**src/rtl/systolic_pkg.sv**
```systemverilog
// Shared definitions for the systolic array feed sequencer: array geometry
// defaults, the sequencer state encoding and lane slicing helpers.
package systolic_pkg;

    localparam int SYS_N      = 8;
    localparam int SYS_DW     = 32;
    localparam int SYS_RD_LAT = 1;

    // Cycles after the last read until the last operand pair has been
    // accumulated in the far corner PE.
    function automatic int drain_cycles(input int rd_lat, input int n);
        return rd_lat + 2 * n - 1;
    endfunction

    localparam int DRAIN_CYC = drain_cycles(SYS_RD_LAT, SYS_N);

    // Low bit of lane `lane` inside a packed N*dw operand bus.
    function automatic int lane_lo(input int lane, input int dw);
        return lane * dw;
    endfunction

    typedef enum logic [2:0] {
        ST_IDLE  = 3'd0,
        ST_FLUSH = 3'd1,
        ST_LOAD  = 3'd2,
        ST_DRAIN = 3'd3,
        ST_WB    = 3'd4,
        ST_FIN   = 3'd5
    } state_t;

endpackage

```
**src/rtl/systolic_feed_ctrl_skew_line.sv**
```systemverilog
// Zero-reset delay line used to skew one operand lane; DEPTH=0 is a wire.
module skew_line #(
    parameter int DEPTH = 0,
    parameter int DW    = 32
) (
    input  logic          clk,
    input  logic          rst_n,
    input  logic [DW-1:0] i_d,
    output logic [DW-1:0] o_q
);

    generate
        if (DEPTH == 0) begin : g_pass
            logic w_unused;
            assign w_unused = clk ^ rst_n;
            assign o_q      = i_d;
        end else begin : g_pipe
            logic [DW-1:0] r_stage [DEPTH];

            // Shift the lane one stage per clock; reset flushes to zero.
            always_ff @(posedge clk or negedge rst_n) begin
                if (!rst_n) begin
                    for (int s = 0; s < DEPTH; s++) r_stage[s] <= '0;
                end else begin
                    r_stage[0] <= i_d;
                    for (int s = 1; s < DEPTH; s++) r_stage[s] <= r_stage[s-1];
                end
            end

            assign o_q = r_stage[DEPTH-1];
        end
    endgenerate

endmodule

```
**src/rtl/systolic_feed_ctrl.sv**
```systemverilog
// Feed sequencer for the NxN systolic matmul array: flushes the array,
// streams K operand columns/rows from the A and B BRAMs with per-lane skew,
// drains the pipeline, then requests writeback and reports completion.
//
// state | meaning
// IDLE  | waiting for start
// FLUSH | one cycle clearing PE accumulators and writer counter
// LOAD  | K cycles of BRAM reads, address = step counter
// DRAIN | D cycles letting the last operands reach PE(N-1,N-1)
// WB    | complete_matmul held until result_w_comp
// FIN   | one-cycle done (and err when K was 0)
module systolic_feed_ctrl
    import systolic_pkg::*;
#(
    parameter int N      = SYS_N,
    parameter int DW     = SYS_DW,
    parameter int AW     = 9,
    parameter int RD_LAT = SYS_RD_LAT
) (
    input  logic            clk,
    input  logic            rst_n,
    input  logic            start,
    input  logic [AW:0]     k_len,
    output logic            busy,
    output logic            done,
    output logic            err,
    output logic            a_rd_en,
    output logic [AW-1:0]   a_rd_addr,
    input  logic [N*DW-1:0] a_rd_data,
    output logic            b_rd_en,
    output logic [AW-1:0]   b_rd_addr,
    input  logic [N*DW-1:0] b_rd_data,
    output logic [N*DW-1:0] west_data,
    output logic [N*DW-1:0] north_data,
    output logic            arr_valid,
    output logic            arr_flush,
    output logic            complete_matmul,
    input  logic            result_w_comp
);

    localparam int D_CYC = drain_cycles(RD_LAT, N);
    localparam int CW    = AW + 1;

    state_t          r_state;
    logic            r_busy;
    logic            r_done;
    logic            r_err;
    logic            r_rd_en;
    logic            r_valid;
    logic            r_flush;
    logic            r_cmm;
    logic [AW-1:0]   r_addr;
    logic [AW:0]     r_cnt;
    logic [AW:0]     r_k;
    logic [RD_LAT-1:0] r_vld;

    logic [AW:0]     w_cnt_inc;
    logic            w_load_last;
    logic            w_drain_last;
    logic            w_cap_vld;
    logic [N*DW-1:0] w_a_cap;
    logic [N*DW-1:0] w_b_cap;
    logic [N*DW-1:0] w_west;
    logic [N*DW-1:0] w_north;

    assign w_cnt_inc    = r_cnt + 1'b1;
    assign w_load_last  = (r_cnt == (r_k - 1'b1));
    assign w_drain_last = (r_cnt == '0);

    // Sequencer: next state and all registered control outputs.
    always_ff @(posedge clk or negedge rst_n) begin
        if (!rst_n) begin
            r_state <= ST_IDLE;
            r_busy  <= 1'b0;
            r_done  <= 1'b0;
            r_err   <= 1'b0;
            r_rd_en <= 1'b0;
            r_valid <= 1'b0;
            r_flush <= 1'b0;
            r_cmm   <= 1'b0;
            r_addr  <= '0;
            r_cnt   <= '0;
            r_k     <= '0;
        end else begin
            r_done  <= 1'b0;
            r_err   <= 1'b0;
            r_flush <= 1'b0;
            case (r_state)
                ST_IDLE: begin
                    if (start) begin
                        r_busy <= 1'b1;
                        r_k    <= k_len;
                        if (k_len == '0) begin
                            // Empty job: skip the array entirely and report.
                            r_state <= ST_FIN;
                            r_done  <= 1'b1;
                            r_err   <= 1'b1;
                        end else begin
                            r_state <= ST_FLUSH;
                            r_flush <= 1'b1;
                        end
                    end
                end
                ST_FLUSH: begin
                    r_state <= ST_LOAD;
                    r_rd_en <= 1'b1;
                    r_valid <= 1'b1;
                    r_addr  <= '0;
                    r_cnt   <= '0;
                end
                ST_LOAD: begin
                    if (w_load_last) begin
                        r_state <= ST_DRAIN;
                        r_rd_en <= 1'b0;
                        r_addr  <= '0;
                        r_cnt   <= CW'(D_CYC - 1);
                    end else begin
                        r_cnt  <= w_cnt_inc;
                        r_addr <= w_cnt_inc[AW-1:0];
                    end
                end
                ST_DRAIN: begin
                    if (w_drain_last) begin
                        r_state <= ST_WB;
                        r_valid <= 1'b0;
                        r_cmm   <= 1'b1;
                    end else begin
                        r_cnt <= r_cnt - 1'b1;
                    end
                end
                ST_WB: begin
                    if (result_w_comp) begin
                        r_state <= ST_FIN;
                        r_cmm   <= 1'b0;
                        r_done  <= 1'b1;
                    end
                end
                ST_FIN: begin
                    r_state <= ST_IDLE;
                    r_busy  <= 1'b0;
                end
                default: begin
                    r_state <= ST_IDLE;
                    r_busy  <= 1'b0;
                    r_rd_en <= 1'b0;
                    r_valid <= 1'b0;
                    r_cmm   <= 1'b0;
                end
            endcase
        end
    end

    // Track which cycles carry returned BRAM data (RD_LAT after the enable).
    always_ff @(posedge clk or negedge rst_n) begin
        if (!rst_n) begin
            r_vld <= '0;
        end else begin
            r_vld[0] <= r_rd_en;
            for (int s = 1; s < RD_LAT; s++) r_vld[s] <= r_vld[s-1];
        end
    end

    // Capture is a zero mask on the BRAM outputs so idle cycles feed zeros
    // and lane 0 sees read data in the same cycle it returns.
    assign w_cap_vld = r_vld[RD_LAT-1];
    assign w_a_cap   = w_cap_vld ? a_rd_data : '0;
    assign w_b_cap   = w_cap_vld ? b_rd_data : '0;

    generate
        for (genvar g = 0; g < N; g++) begin : g_lane
            skew_line #(
                .DEPTH (g),
                .DW    (DW)
            ) u_west (
                .clk   (clk),
                .rst_n (rst_n),
                .i_d   (w_a_cap[lane_lo(g, DW) +: DW]),
                .o_q   (w_west[lane_lo(g, DW) +: DW])
            );

            skew_line #(
                .DEPTH (g),
                .DW    (DW)
            ) u_north (
                .clk   (clk),
                .rst_n (rst_n),
                .i_d   (w_b_cap[lane_lo(g, DW) +: DW]),
                .o_q   (w_north[lane_lo(g, DW) +: DW])
            );
        end
    endgenerate

    assign busy            = r_busy;
    assign done            = r_done;
    assign err             = r_err;
    assign a_rd_en         = r_rd_en;
    assign b_rd_en         = r_rd_en;
    assign a_rd_addr       = r_addr;
    assign b_rd_addr       = r_addr;
    assign west_data       = w_west;
    assign north_data      = w_north;
    assign arr_valid       = r_valid;
    assign arr_flush       = r_flush;
    assign complete_matmul = r_cmm;

endmodule

```
**config.mk**
```make
export PLATFORM = asap7
export DESIGN_NAME = systolic_feed_ctrl
export DESIGN_NICKNAME = d
export VERILOG_FILES = /design/src/rtl/systolic_pkg.sv /design/src/rtl/systolic_feed_ctrl_skew_line.sv /design/src/rtl/systolic_feed_ctrl.sv
export SDC_FILE = /design/constraint.sdc
export NUM_CORES = 1
export LEC_CHECK = 0
export BUFFER_PORTS_ARGS = -buffer_cell BUFx2_ASAP7_75t_R
export CAP_MARGIN = 20
export CORE_AREA = 0.8 0.8 40.8 41
export CORNER = BC
export DETAILED_ROUTE_END_ITERATION = 8
export DIE_AREA = 0 0 41.6 41.8
export PLACE_DENSITY = 0.89
export SLEW_MARGIN = 20
export SYNTH_ARGS = -nofsm -noshare
export SYNTH_HDL_FRONTEND = slang
export SYNTH_SLANG_ARGS = --single-unit
export TNS_END_PERCENT = 20
```
**constraint.sdc**
```tcl
# times in ps, capacitances in fF
create_clock -name clk -period 350 [get_ports clk]
set_input_delay 35 -clock clk [delete_from_list [all_inputs] [get_ports clk]]
set_output_delay 35 -clock clk [all_outputs]
set_load 3 [all_outputs]
```
# Yosys cells after proc, flatten, opt, wreduce, memory -nomap -nowiden

Index checks and enable logic that the tools add are counted.

Multiplexer cells: 30
Equality and inequality tests: 11
$add $sub $neg: 3
Bitwise logic cells: 4
Reduce and logical (&&, ||, !) cells: 16

Operators by type and width:

| kind                    | count |
|---|---|
| $mux W256               | 2 |
| $pmux W10 S3            | 1 |
| $logic_not A10 Y1       | 2 |
| $mux W10                | 2 |
| $sub A10 B1 Y10 const B | 2 |
| $pmux W9 S2             | 1 |
| $reduce_or A4 Y1        | 4 |
| $mux W3                 | 5 |
| $pmux W3 S5             | 1 |
| $mux W1                 | 12 |
| $add A10 B1 Y10 const B | 1 |
| $eq A10 B10 Y1          | 1 |
| $ne A2 B2 Y1 const B    | 5 |
| $reduce_and A2 Y1       | 5 |
| $mux W9                 | 1 |
| $pmux W1 S3             | 3 |
| $eq A3 B2 Y1 const B    | 2 |
| $eq A3 B3 Y1 const B    | 2 |
| $not A1 Y1              | 4 |
| $pmux W1 S2             | 2 |
| $reduce_and A4 Y1       | 1 |
| $eq A3 B1 Y1 const B    | 1 |
| $logic_not A3 Y1        | 1 |
| $reduce_and A3 Y1       | 1 |
| 2 further kinds         | 2 |

Input port bits: 526
Logic and storage cells: 132
Output and inout bits: 538
Register bits: 1832

# Logic depth before layout (Yosys ltp)

Gate-level depths: netlist of run 1.

Word-level depth: 4
Mapped depth: 9
Gate-level depth less buffers: 8

# Hierarchy

Synthesis of run 1 repeated with hierarchy kept, for this count alone.

Cells, all modules: 4925
Area total of the unflattened synthesis: 933.834 um2

By module, submodules not included:

| module                             | instances | cells each | area an instance (um2) | seq. area each (um2) |
|---|---|---|---|---|
| skew_line at g_lane[7].u_north ... | 2         | 481        | 103.620                | 84.914 |
| skew_line at g_lane[6].u_north ... | 2         | 417        | 89.157                 | 72.783 |
| skew_line at g_lane[5].u_north ... | 2         | 353        | 74.693                 | 60.653 |
| skew_line at g_lane[4].u_north ... | 2         | 289        | 60.230                 | 48.522 |
| skew_line at g_lane[3].u_north ... | 2         | 225        | 45.767                 | 36.392 |
| systolic_feed_ctrl                 | 1         | 879        | 90.615                 | 15.163 |
| skew_line at g_lane[2].u_north ... | 2         | 161        | 31.303                 | 24.261 |
| skew_line at g_lane[1].u_north ... | 2         | 65         | 14.507                 | 12.131 |
| skew_line at g_lane[0].u_north ... | 2         | 32         | 2.333                  | 0.000 |

# Worst setup path after synthesis of run 1

No wires, ideal clock.

Path type: register to register
From: register r_k[2]
To: register r_cnt[4]
Setup time: 14.7 ps
Stages on the path, launching flop included: 9
Arrival: 235.4 ps
Setup slack: 99.9 ps
Cells stage by stage: DFFASRHQNx1 > AND4x1 > AND5x1 > OR3x1 > AND2x2 > OA31x2 > BUFx2 > AO221x1 > OA21x2

Longest elaborated chain between the ends: 4

RTL lines:

| item                   | line                      | RTL |
|---|---|---|
| start, declared        | systolic_feed_ctrl.sv:54  | `logic [AW:0] r_k;` |
| start signal, assigned | systolic_feed_ctrl.sv:92  | `r_k <= k_len;` |
| $sub A10 B1 Y10        | systolic_feed_ctrl.sv:67  | `assign w_load_last = (r_cnt == (r_k - 1'b1));` |
| $eq A10 B10 Y1         | systolic_feed_ctrl.sv:67  |  |
| $mux W10               | systolic_feed_ctrl.sv:112 | `if (w_load_last) begin` |
| $pmux W10 S3           | systolic_feed_ctrl.sv:88  | `case (r_state)` |
| end signal, assigned   | systolic_feed_ctrl.sv:116 | `r_cnt <= CW'(D_CYC - 1);` |
| end signal, assigned   | systolic_feed_ctrl.sv:118 | `r_cnt <= w_cnt_inc;` |
| end signal, assigned   | systolic_feed_ctrl.sv:128 | `r_cnt <= r_cnt - 1'b1;` |
| end, declared          | systolic_feed_ctrl.sv:53  | `logic [AW:0] r_cnt;` |

Every way passes these cells.
A chain may end at the register's enable or synchronous reset.

# Final worst setup path of run 1

From: register r_vld
To: output west_data[14]

Longest elaborated chain between the ends: 1

RTL lines:

| item            | line                      | RTL |
|---|---|---|
| start, declared | systolic_feed_ctrl.sv:55  | `logic [RD_LAT-1:0] r_vld;` |
| $mux W256       | systolic_feed_ctrl.sv:166 | `assign w_a_cap = w_cap_vld ? a_rd_data : '0;` |
| end, declared   | systolic_feed_ctrl.sv:33  | `output logic [N*DW-1:0] west_data,` |

Every way passes these cells.

==> run metrics, run 1 <==
status completed; worst r2r src r_cnt[2]$_DFFE_PN0P_; filler instances 4106; Final nets just under 10000; Crit Path Class reg2out; Worst Setup Start Kind register; CP Launch Point r_vld$_DFF_PN0_; Sequential Area ~700 um^2; share of layout cells above drive strength 1 between 40% and 50%; largest net degree at the start of global routing 175; Tot GR Track Use about 18%; Synth Cell Area approximately 870 um^2; Clock power frac 26.7%; die width between 40 and 50 um; R2R Setup Slk 28 ps; Yosys reg bits 1832; TritonRoute pass-1 iters 6; Hold Violations, Final 0; Initial Util 54.7%; DP HPWL 12500 um; hold_ws roughly 2.1 ps; most common cell after layout, fill and taps aside BUFx2; area occupied by multi-input gates between 60 and 70 um^2; slew margin rel. 33.1%; post-synthesis instance total approximately 4800; leak pwr between 400 and 500 nW; row count 148; worst skew pair latency just over 90 ps; fin crit share 94.4%; number of max-cap violations 0; combinational share of power between 20% and 30%; PwrDens approximately 18000 nW/um^2; Placer Congestion 0.661; 1st-iter DRT viols 2367; CTS tree built; post-DR wirelength/cell a little over 3 um; first-pass GRT wire length about 37000 um; syn avg cell area 0.181 um^2; M4 WL post-DR between 5000 and 6000 um; ant diodes 0; register area share after synthesis 79.5%; unrepaired setup endpoints after global routing false; CP Max Fanout 62; die area approximately 1700 um^2; Pint ~14 mW; TritonCTS buffer count 85; Core ar. around 1600 um^2; Root Driver BUFx8; M2 WL 5770 um; clock tree buffer depth 3; drt total wl ~30000 um; Via density around 6.8; Critical Path AT approximately 300 ps; htree depth 3; Final min period 330 ps; Die Ht between 40 and 50 um; Max Fclk 3.03 GHz; Final Skew 14.6 ps; PortBufs between 1000 and 1500; measured slew at the worst slew-check pin about 210 ps; clock sinks about 1800; final setup fails 0; commonest cells after routing, fill and taps aside 3070 x BUFx2, 1832 x DFFASRHQNx1, 1832 x TIEHIx1; worst hold path type in2async; maximum vdd drop 7.57 mV; count of cell types in the netlist 35; detailed-route via count roughly 66000; FFs w/ async S/R, synth 100%; Clock transition at path regs 22 ps; fin. max-slew vios 0; Setup crit end kind output pin; post-route setup TNS 0 ps; vias in the first global route ~57000; Net Sw Power between 7 and 8 mW; Antenna Nets Post-Route 0; CP required 315 ps; Area Overhead vs Synth 37.1%; top sig layer M7; drt drc 0; Primary FF master, synth DFFASRHQNx1; Flop pwr share between 40% and 50%; Ys Warns 1; DR WL M3 16300 um; I/O pin count 1064; Net Sw Frac between 30% and 40%; GR Overflow Total 0
## worst paths after layout
check | cells past startpoint | end
setup / recovery | 4 | west_data[14]
hold / removal | 4 | g_lane[6].u_north.o_q[22]$_DFF_PN0_
setup reg to reg | 7 | r_cnt[2]$_DFFE_PN0P_
max in group asynchronous | 5 | g_lane[2].u_west.g_pipe.r_stage[34]$_DFF_PN0_
hold reg to reg | 1 | g_lane[4].u_west.o_q[25]$_DFF_PN0_
min in group clk | 6 | g_lane[2].u_north.g_pipe.r_stage[39]$_DFF_PN0_
## Yosys cell counts, types with 2 or more instances
cell         instances  area share [%]
NOR3x1               3           0.055
OA21x2               7           0.082
AOI22x1              2           0.033
OR3x2                3           0.035
AND3x1              21            0.21
OA31x2               2           0.050
AO32x1              15            0.20
AO21x1              15            0.15
NAND2x1             11            0.11
NOR2x1              13            0.13
OR4x1                4           0.047
XOR2x2               9            0.17
OR2x2                5           0.050
AND4x1               7           0.082
DFFASRHQNx1       1832              80
INVx1             1829             9.2
OR3x1                5           0.050
AND2x2             526             5.3
OA211x2              4           0.053
OAI21x1              6           0.080
BUFx2              463             3.9
AO221x1              8            0.13
XNOR2x2             16            0.29
BUFx3                2           0.020
## worst max-delay path: stages, from the launching register on
cell	delay, ps
DFFASRHQNx1	46
INVx3	47
BUFx6f	34
AND2x2	28
BUFx2	18
## power by group through the flow
stage | logic (mW) | clock network (mW) | registers (mW)
CTS | 5.08 | 5.39 | 9.49
detailed placement | 4.25 | 0 | 9.63
finish | 5.75 | 5.63 | 9.70
floorplan | 3.42 | 0 | 9.47
global placement | 4.14 | 0 | 9.57
global route | 5.84 | 5.73 | 9.73
## stage by stage
stage	cells	cell area [um^2]	power [mW]	utilization [%]	setup slack [ps]
6_report	9826	1200	21.1	75.0	19.5
5_1_grt	9826	1200	21.3	75.0	14.1
4_1_cts	9394	1170	20.0	73.0	17.9
3_5_place_dp	7672	1010	13.9	63.5	64.0
3_3_place_gp	7672	1010	13.7	63.5	73.9
2_1_floorplan	6650	954	12.9	-	99.9
## layout make-up
cell class	instances	share of cell area (%)
clock buffers	122	2.68
clock inverters	34	0.457
inverters	1830	6.69
multi-input cells	690	5.41
flip-flops and latches	1832	58.0
well taps	371	0.904
tie cells	1832	6.69
repair buffers	3115	19.2
## state kept, by name, indices dropped and copies added (netlist names)
register                       cells
g_lane.u_north.o_q               224
r_vld                              1
err                                1
a_rd_addr                          9
arr_valid                          1
g_lane.u_west.o_q                224
g_lane.u_west.g_pipe.r_stage     672
done                               1
a_rd_en                            1
r_k                               10
arr_flush                          1
r_cnt                             10
g_lane.u_north.g_pipe.r_stage    672
busy                               1
r_state                            3
complete_matmul                    1
## timing repair
item,in CTS,in global routing
setup endpoints to repair,0,0
hold buffers,1566,431
endpoints found under the hold margin,728,368
gates resized for setup,0,0
setup buffers,0,0
## kinds of logic after synthesis
family	synth area share [%]
compound gates	0.850
buf+inv	13.1
flops	79.5
xor+xnor	0.459
simple gates	6.11
other cells	0.00501
## per-layer routing
layer / global-route usage [%] / up-vias
M7: 0.00951 / -
M6: 0.0288 / 30
M5: 8.62 / 55
M4: 6.00 / 1969
M3: 41.2 / 10500
M2: 31.1 / 34100
M1: - / 19700
(Power assumes the default switching activity.)
==> inputs of run 2 (changes only) <==
==> constraint.sdc (replaced) <==
# times in ps, capacitances in fF
create_clock -name clk -period 350 [get_ports clk]
set_input_delay 35 -clock clk [delete_from_list [all_inputs] [get_ports clk]]
set_output_delay 35 -clock clk [all_outputs]
set_load 1 [all_outputs]
==> run 2 against run 1 <==
- hold slack improved by 1.7 ps
- wire length barely moved
- global-route usage rose by 0.10 points
- clock skew fell by 0.77 ps
- sequential share of layout area barely moved
- power fell by 2.2%
- register-to-register slack improved by 2 ps
- setup slack got worse by 3.0 ps
- flip-flop and latch count did not move
- maximum frequency fell by 0.90%
- largest cell class unchanged
- largest power group unchanged
==> run metrics, run 2 (synthesis results as in run 1) <==
status completed; post-route setup TNS 0 ps (unchanged); Setup crit end kind output pin; leak pwr 466 nW (about the same); Final nets 9910 (-0.020%); drt drc 0 (unchanged); clock sinks 1832 (unchanged); Worst Setup Start Kind register; final setup fails 0 (unchanged); maximum vdd drop 8.14 mV (+7.5%); Initial Util 54.7% (unchanged); measured slew at the worst slew-check pin 219 ps (+4.48 ps); DP HPWL 12500 um (+0.61%); Hold Violations, Final 0 (unchanged); drt total wl 30500 um (about the same); vias in the first global route 57300 (+1.1%); Critical Path AT 299 ps (+3 ps); Area Overhead vs Synth 37.1% (about the same); Clock transition at path regs 19 ps (-3 ps); TritonRoute pass-1 iters 5 (-1); Crit path buffers/inverters 3 (unchanged); Placer Congestion 0.659 (-0.32%); most common cell after layout, fill and taps aside BUFx2; placed instance count 7679 (+0.091%); die area 1740 um^2 (unchanged); Power Total 20.6 mW (-2.2%); unrepaired setup endpoints after global routing false; Worst path slowest cell DFFASRHQNx1; clock tree buffer depth 3 (unchanged); worst hold path type in2reg; Die Ht 41.8 um (unchanged); die width 41.6 um (unchanged); slew margin rel. 31.7% (-1.4 points); Core ar. 1600 um^2 (unchanged); GR Overflow Total 0 (unchanged); fin. max-slew vios 0 (unchanged); Worst path top cell family by delay buffers and inverters; Final min period 333 ps (+3.00 ps); Root Driver BUFx8; biggest regs g_lane.u_north.g_pipe.r_stage x672, g_lane.u_west.g_pipe.r_stage x672; TritonCTS buffer count 85 (unchanged); largest net degree at the start of global routing 114 (-35%); Max Fclk 3.00 GHz (-0.90%); Hold Buf Count CTS 1569 (+0.19%); Layout Cells excl Fill 9827 (+0.010%); post-DR wirelength/cell 3.11 um (about the same); CTS tree built; htree depth 3 (unchanged); Tot GR Track Use 17.9% (+0.10 points); slowest stage delay, CP 47 ps (about the same); worst skew pair latency 89 ps (-2 ps); post-CTS sizing 0 (unchanged); CP required 315 ps (about the same); Crit Path Class reg2out; hold_ws 3.79 ps (+1.66 ps); Post-CTS Setup Repair Bufs 0 (unchanged); commonest cells after routing, fill and taps aside 3057 x BUFx2, 1832 x DFFASRHQNx1, 1832 x TIEHIx1; share of layout cells above drive strength 1 40.7% (about the same); Antenna Nets Post-Route 0 (unchanged); Core Util, Final 75.0% (about the same); detailed-route via count 66400 (-0.012%); ant diodes 0 (unchanged); CP cell instances INVx3, BUFx6f, AND2x2, BUFx2; Via density 6.75 (about the same); first-pass GRT wire length 37200 um (+0.63%); PwrDens 17200 nW/um^2 (-2.2%); Final Skew 13.8 ps (-0.767 ps); 1st-iter DRT viols 2405 (+1.6%); number of max-cap violations 0 (unchanged); CP Max Fanout 52 (-16%); PortBufs 1063 (unchanged); fin crit share 95.3% (+0.86 points); I/O pin count 1064 (unchanged); row count 148 (unchanged)
[run 2: cell types whose count changed in the layout (fill, tap and decap cells not counted), moves of 2 or more]
| cell | before | now |
|---|---|---|
| BUFx2 | 3070 | 3057 |
| BUFx6f | 15 | 25 |
| BUFx12 | 14 | 9 |
| INVx5 | 8 | 13 |
| INVx4 | 7 | 11 |
| BUFx3 | 38 | 36 |
| BUFx8 | 22 | 24 |
[run 2: worst paths after layout]
check | start | endpoint | slack, ps | depth (start not counted)
max in group asynchronous | rst_n | g_lane[5].u_north.g_pipe.r_stage[154]$_DFF_PN0_ | 212 | 6
setup reg to reg | r_state[0]$_DFFE_PN0P_ | r_cnt[1]$_DFFE_PN0P_ | 30 | 7
hold reg to reg | g_lane[3].u_west.g_pipe.r_stage[42]$_DFF_PN0_ | g_lane[3].u_west.o_q[10]$_DFF_PN0_ | 15 | 1
min in group asynchronous | rst_n | g_lane[1].u_west.o_q[13]$_DFF_PN0_ | 30 | 5
setup / recovery | r_vld$_DFF_PN0_ | north_data[2] | 17 | 4
hold / removal | b_rd_data[205] | g_lane[6].u_north.g_pipe.r_stage[173]$_DFF_PN0_ | 4 | 6
[run 2: area by class of cell]
class                      instances  area (um^2)
clock buffer                     115         31.3
multi-input combinational        690         64.8
inverter                        1830         80.1
clock inverter                    44         6.59
sequential                      1832          694
fill                            4025          399
tap                              371         10.8
timing repair buffer            3113          229
tie                             1832         80.1
[run 2: through the flow]
step	setup WS, ps	cell area [um^2]
floorplan	99.9	954
global placement	73.1	1010
detailed placement	63.9	1010
CTS	32.3	1170
global route	16.8	1200
finish	16.5	1200
[run 2: report_power, final]
| part | switching, mW | internal (mW) |
|---|---|---|
| logic | 2.89 | 2.42 |
| registers | 0.944 | 8.75 |
| clock network | 2.97 | 2.64 |
[run 2: tightest hold or removal path, stage by stage]
cell	delay (ps)
BUFx2	10
BUFx2	12
BUFx2	12
BUFx2	12
AND2x2	14
BUFx2	13
[run 2: metal layers]
metal  vias to the layer above  GRT usage [%]  wire [um]
M7                           -         0.0983         99
M6                          24         0.0647         45
M5                          56           8.72       3240
M4                        1994           5.68       5070
M3                       10500           41.4      16300
M2                       34100           31.6       5820
M1                       19700              -          -
==> inputs of run 3 (changes only) <==
CORE_AREA = 0.8 0.8 42.2 42.4   (was 0.8 0.8 40.8 41)
DIE_AREA = 0 0 43 43.2   (was 0 0 41.6 41.8)
PLACE_DENSITY = 0.88   (was 0.89)
SYNTH_HIERARCHICAL = 1   (was unset)
SYNTH_MINIMUM_KEEP_SIZE = 0   (was unset)
==> run 3 against run 2 <==
- power decreased by 29%
- largest power group unchanged
- cell area increased by 6.0%
- critical path depth unchanged
- largest cell class unchanged
==> run metrics, run 3 <==
Max Fclk 3.03 GHz (+1.1%); syn avg cell area 0.190 um^2 (+4.6%); maximum vdd drop 7.12 mV (-12%); Clock power frac 40.0% (+13 points); R2R cell count 6 (-1); detailed-route via count 68300 (+3.0%); Core ar. 1720 um^2 (+7.7%); Die Ht 43.2 um (+3.3%); R2R Path End r_cnt[6]$_DFFE_PN0P_; drt total wl 31600 um (+3.3%); slew margin rel. 35.1% (+3.4 points); Crit path buffers/inverters 3 (unchanged); 1st-iter DRT viols 2245 (-6.7%); Flop pwr share 47.7% (+0.7 points); Root Driver BUFx8; unrepaired setup endpoints after global routing false; Worst Setup Start Kind register; CP Max Fanout 48 (-7.7%); post-CTS sizing 0 (unchanged); die width 43 um (+3.4%); Clock transition at path regs 17 ps (-3 ps); hold depth 6 (unchanged); Final nets 10200 (+2.5%); Hold Path Origin b_rd_data[56]; row count 154 (+4.1%); PwrDens 11500 nW/um^2 (-33%); CTS tree built; end of the worst hold path g_lane[1].u_north/o_q[24]$_DFF_PN0_; worst r2r src r_k[1]$_DFFE_PN0P_; CP cell instances INVx3, BUFx6f, AND2x2, BUFx2; Post-CTS Setup Repair Bufs 0 (unchanged); Final Skew 13.6 ps (-0.223 ps); largest net degree at the start of global routing 112 (-1.8%); share of layout cells above drive strength 1 60.4% (+20 points); Synth Cell Area 934 um^2 (+6.9%); Primary FF master, synth DFFASRHQNx1; GR Overflow Total 0 (unchanged); most common cell after layout, fill and taps aside BUFx2; vias in the first global route 57000 (-0.53%); biggest regs g_lane.u_north/g_pipe.r_stage x672, g_lane.u_west/g_pipe.r_stage x672; Setup crit end kind output pin; TritonCTS buffer count 87 (+2.4%); drt drc 0 (unchanged); FFs w/ async S/R, synth 100% (unchanged); CP Launch Point r_vld$_DFF_PN0_; worst skew pair latency 90 ps (about the same); Critical Path AT 295 ps (-4 ps); I/O pin count 1064 (unchanged); CP required 315 ps (about the same); most numerous cell in the Yosys netlist DFFASRHQNx1; number of max-cap violations 0 (unchanged); Antenna Nets Post-Route 0 (unchanged); Ys Warns 48 (+47); final setup fails 0 (unchanged); measured slew at the worst slew-check pin 208 ps (-10.9 ps); Net Sw Power 4.29 mW (-37%); Placer Congestion 0.648 (-1.6%); Final min period 330 ps (-3.67 ps); combinational share of power 12.4% (-13 points); leak pwr 569 nW (+22%); count of cell types in the netlist 36 (+2.9%); commonest cells after routing, fill and taps aside 3282 x BUFx2, 1832 x DFFASRHQNx1, 1832 x TIEHIx1; Area contributors post-synth DFFASRHQNx1 74%, INVx3 14%, AND2x2 4.9%; Hold Violations, Final 0 (unchanged); worst hold path type in2reg; Net Sw Frac 29.4% (-3.6 points); Worst path slowest cell DFFASRHQNx1; TritonRoute pass-1 iters 7 (+2); post-route setup TNS 0 ps (unchanged); ant diodes 0 (unchanged); Pint 10.3 mW (-25%); DP HPWL 13100 um (+4.2%); cell taking the most area after synthesis DFFASRHQNx1; PortBufs 1063 (unchanged); area share of the largest cell type after synthesis 74.4% (-5.1 points); Layout Cells excl Fill 10100 (+2.6%); post-synthesis instance total 4925 (+2.2%); slowest stage delay, CP 45 ps (about the same); R2R Setup Slk 43 ps (+13 ps); M4 WL post-DR 4870 um (-4.0%); Area Overhead vs Synth 36.0%; register area share after synthesis 74.4% (-5.1 points); M2 WL 6350 um (+9.2%); Worst path top cell family by delay buffers and inverters; Yosys reg bits 1832 (unchanged); fin. max-slew vios 0 (unchanged); Crit Path Class reg2out; synth cell count leaders 1832 x DFFASRHQNx1, 1793 x INVx3, 528 x BUFx2; htree depth 3 (unchanged); first-pass GRT wire length 37200 um (+0.24%); post-DR wirelength/cell 3.13 um (+0.71%); Initial Util 54.3% (-0.41 points); DR WL M3 17300 um (+6.2%); clock sinks 1832 (unchanged); clock tree buffer depth 3 (unchanged); status completed; die area 1860 um^2 (+6.8%); Via density 6.78 (+0.38%); Core Util, Final 73.8% (-1.2 points); fin crit share 94.2% (-1.0 points); placed instance count 7715 (+0.47%); Tot GR Track Use 16.7% (-1.1 points)
[run 3: cell count changes in the layout (fill, tap and decap cells not counted), sizes merged, moves of 5 or more]
cell / delta
AND3: -5
AND5: +5
AO21: +8
BUF: +237
INV: -24
NOR2: +8
OR2: +6
[run 3: what timing repair did]
| action | in CTS | in global routing |
|---|---|---|
| endpoints found under the hold margin | 598 | 376 |
| endpoints found under the setup margin | 0 | 0 |
| hold buffers | 1574 | 639 |
[run 3: kinds of logic after synthesis]
| logic type | synth area share [%] |
|---|---|
| XOR/XNOR | 0.343 |
| AND/OR/NAND/NOR | 5.98 |
| AO/OA/AOI/OAI | 0.835 |
| buffers and inverters | 18.4 |
| flip-flops | 74.4 |
| other | 0.0703 |
[run 3: per-layer routing]
layer  track usage (%)  share of wire (%)  up-vias
M1                   -                  -    20200
M2                29.8                 20    36000
M3                39.7                 55    10100
M4                5.44                 15     1877
M5                6.37                9.3       55
M6               0.302               0.23       32
M7              0.0805               0.18        -
[run 3: worst max path at each step]
stage	endpoint	slack, ps	cells after the start
3_3_place_gp	r_cnt[3]$_DFFE_PN0P_	78	6
6_report	north_data[11]	20	4
3_5_place_dp	r_cnt[6]$_DFFE_PN0P_	70	6
5_1_grt	north_data[16]	21	4
4_1_cts	north_data[20]	32	4
2_1_floorplan	r_state[0]$_DFFE_PN0P_	111	9
[run 3: tightest hold or removal path, cell delays in order]
cell	delay, ps
BUFx2	10
BUFx2	12
BUFx2	12
BUFx2	12
AND2x2	13
BUFx2	13
[run 3: metrics by stage]
step                total power, mW  worst slack (ps)  hold WS [ps]  area, um^2
floorplan                      7.68               111          18.1        1010
global placement               8.08              78.0          34.3        1070
detailed placement             8.11              69.6          34.4        1070
CTS                            14.0              31.6         -22.4        1220
global route                   14.7              20.8         -1.51        1270
finish                         14.6              20.2          5.39        1270
[run 3: power by group through the flow]
stage | logic (mW) | clock network, mW | registers, mW
finish | 1.80 | 5.82 | 6.95
global route | 1.84 | 5.93 | 6.95
CTS | 1.45 | 5.59 | 6.92
detailed placement | 1.06 | 0 | 7.06
global placement | 1.04 | 0 | 7.04
floorplan | 0.657 | 0 | 7.03
[run 3: area by class of cell]
cell class / count / area, um^2
flip-flops and latches: 1832 / 694
fillers: 4314 / 450
repair buffers: 3337 / 245
inverters: 1827 / 132
tie cells: 1832 / 80.1
multi-input cells: 714 / 66.8
clock buffers: 128 / 34.2
well taps: 386 / 11.3
clock inverters: 25 / 5.54
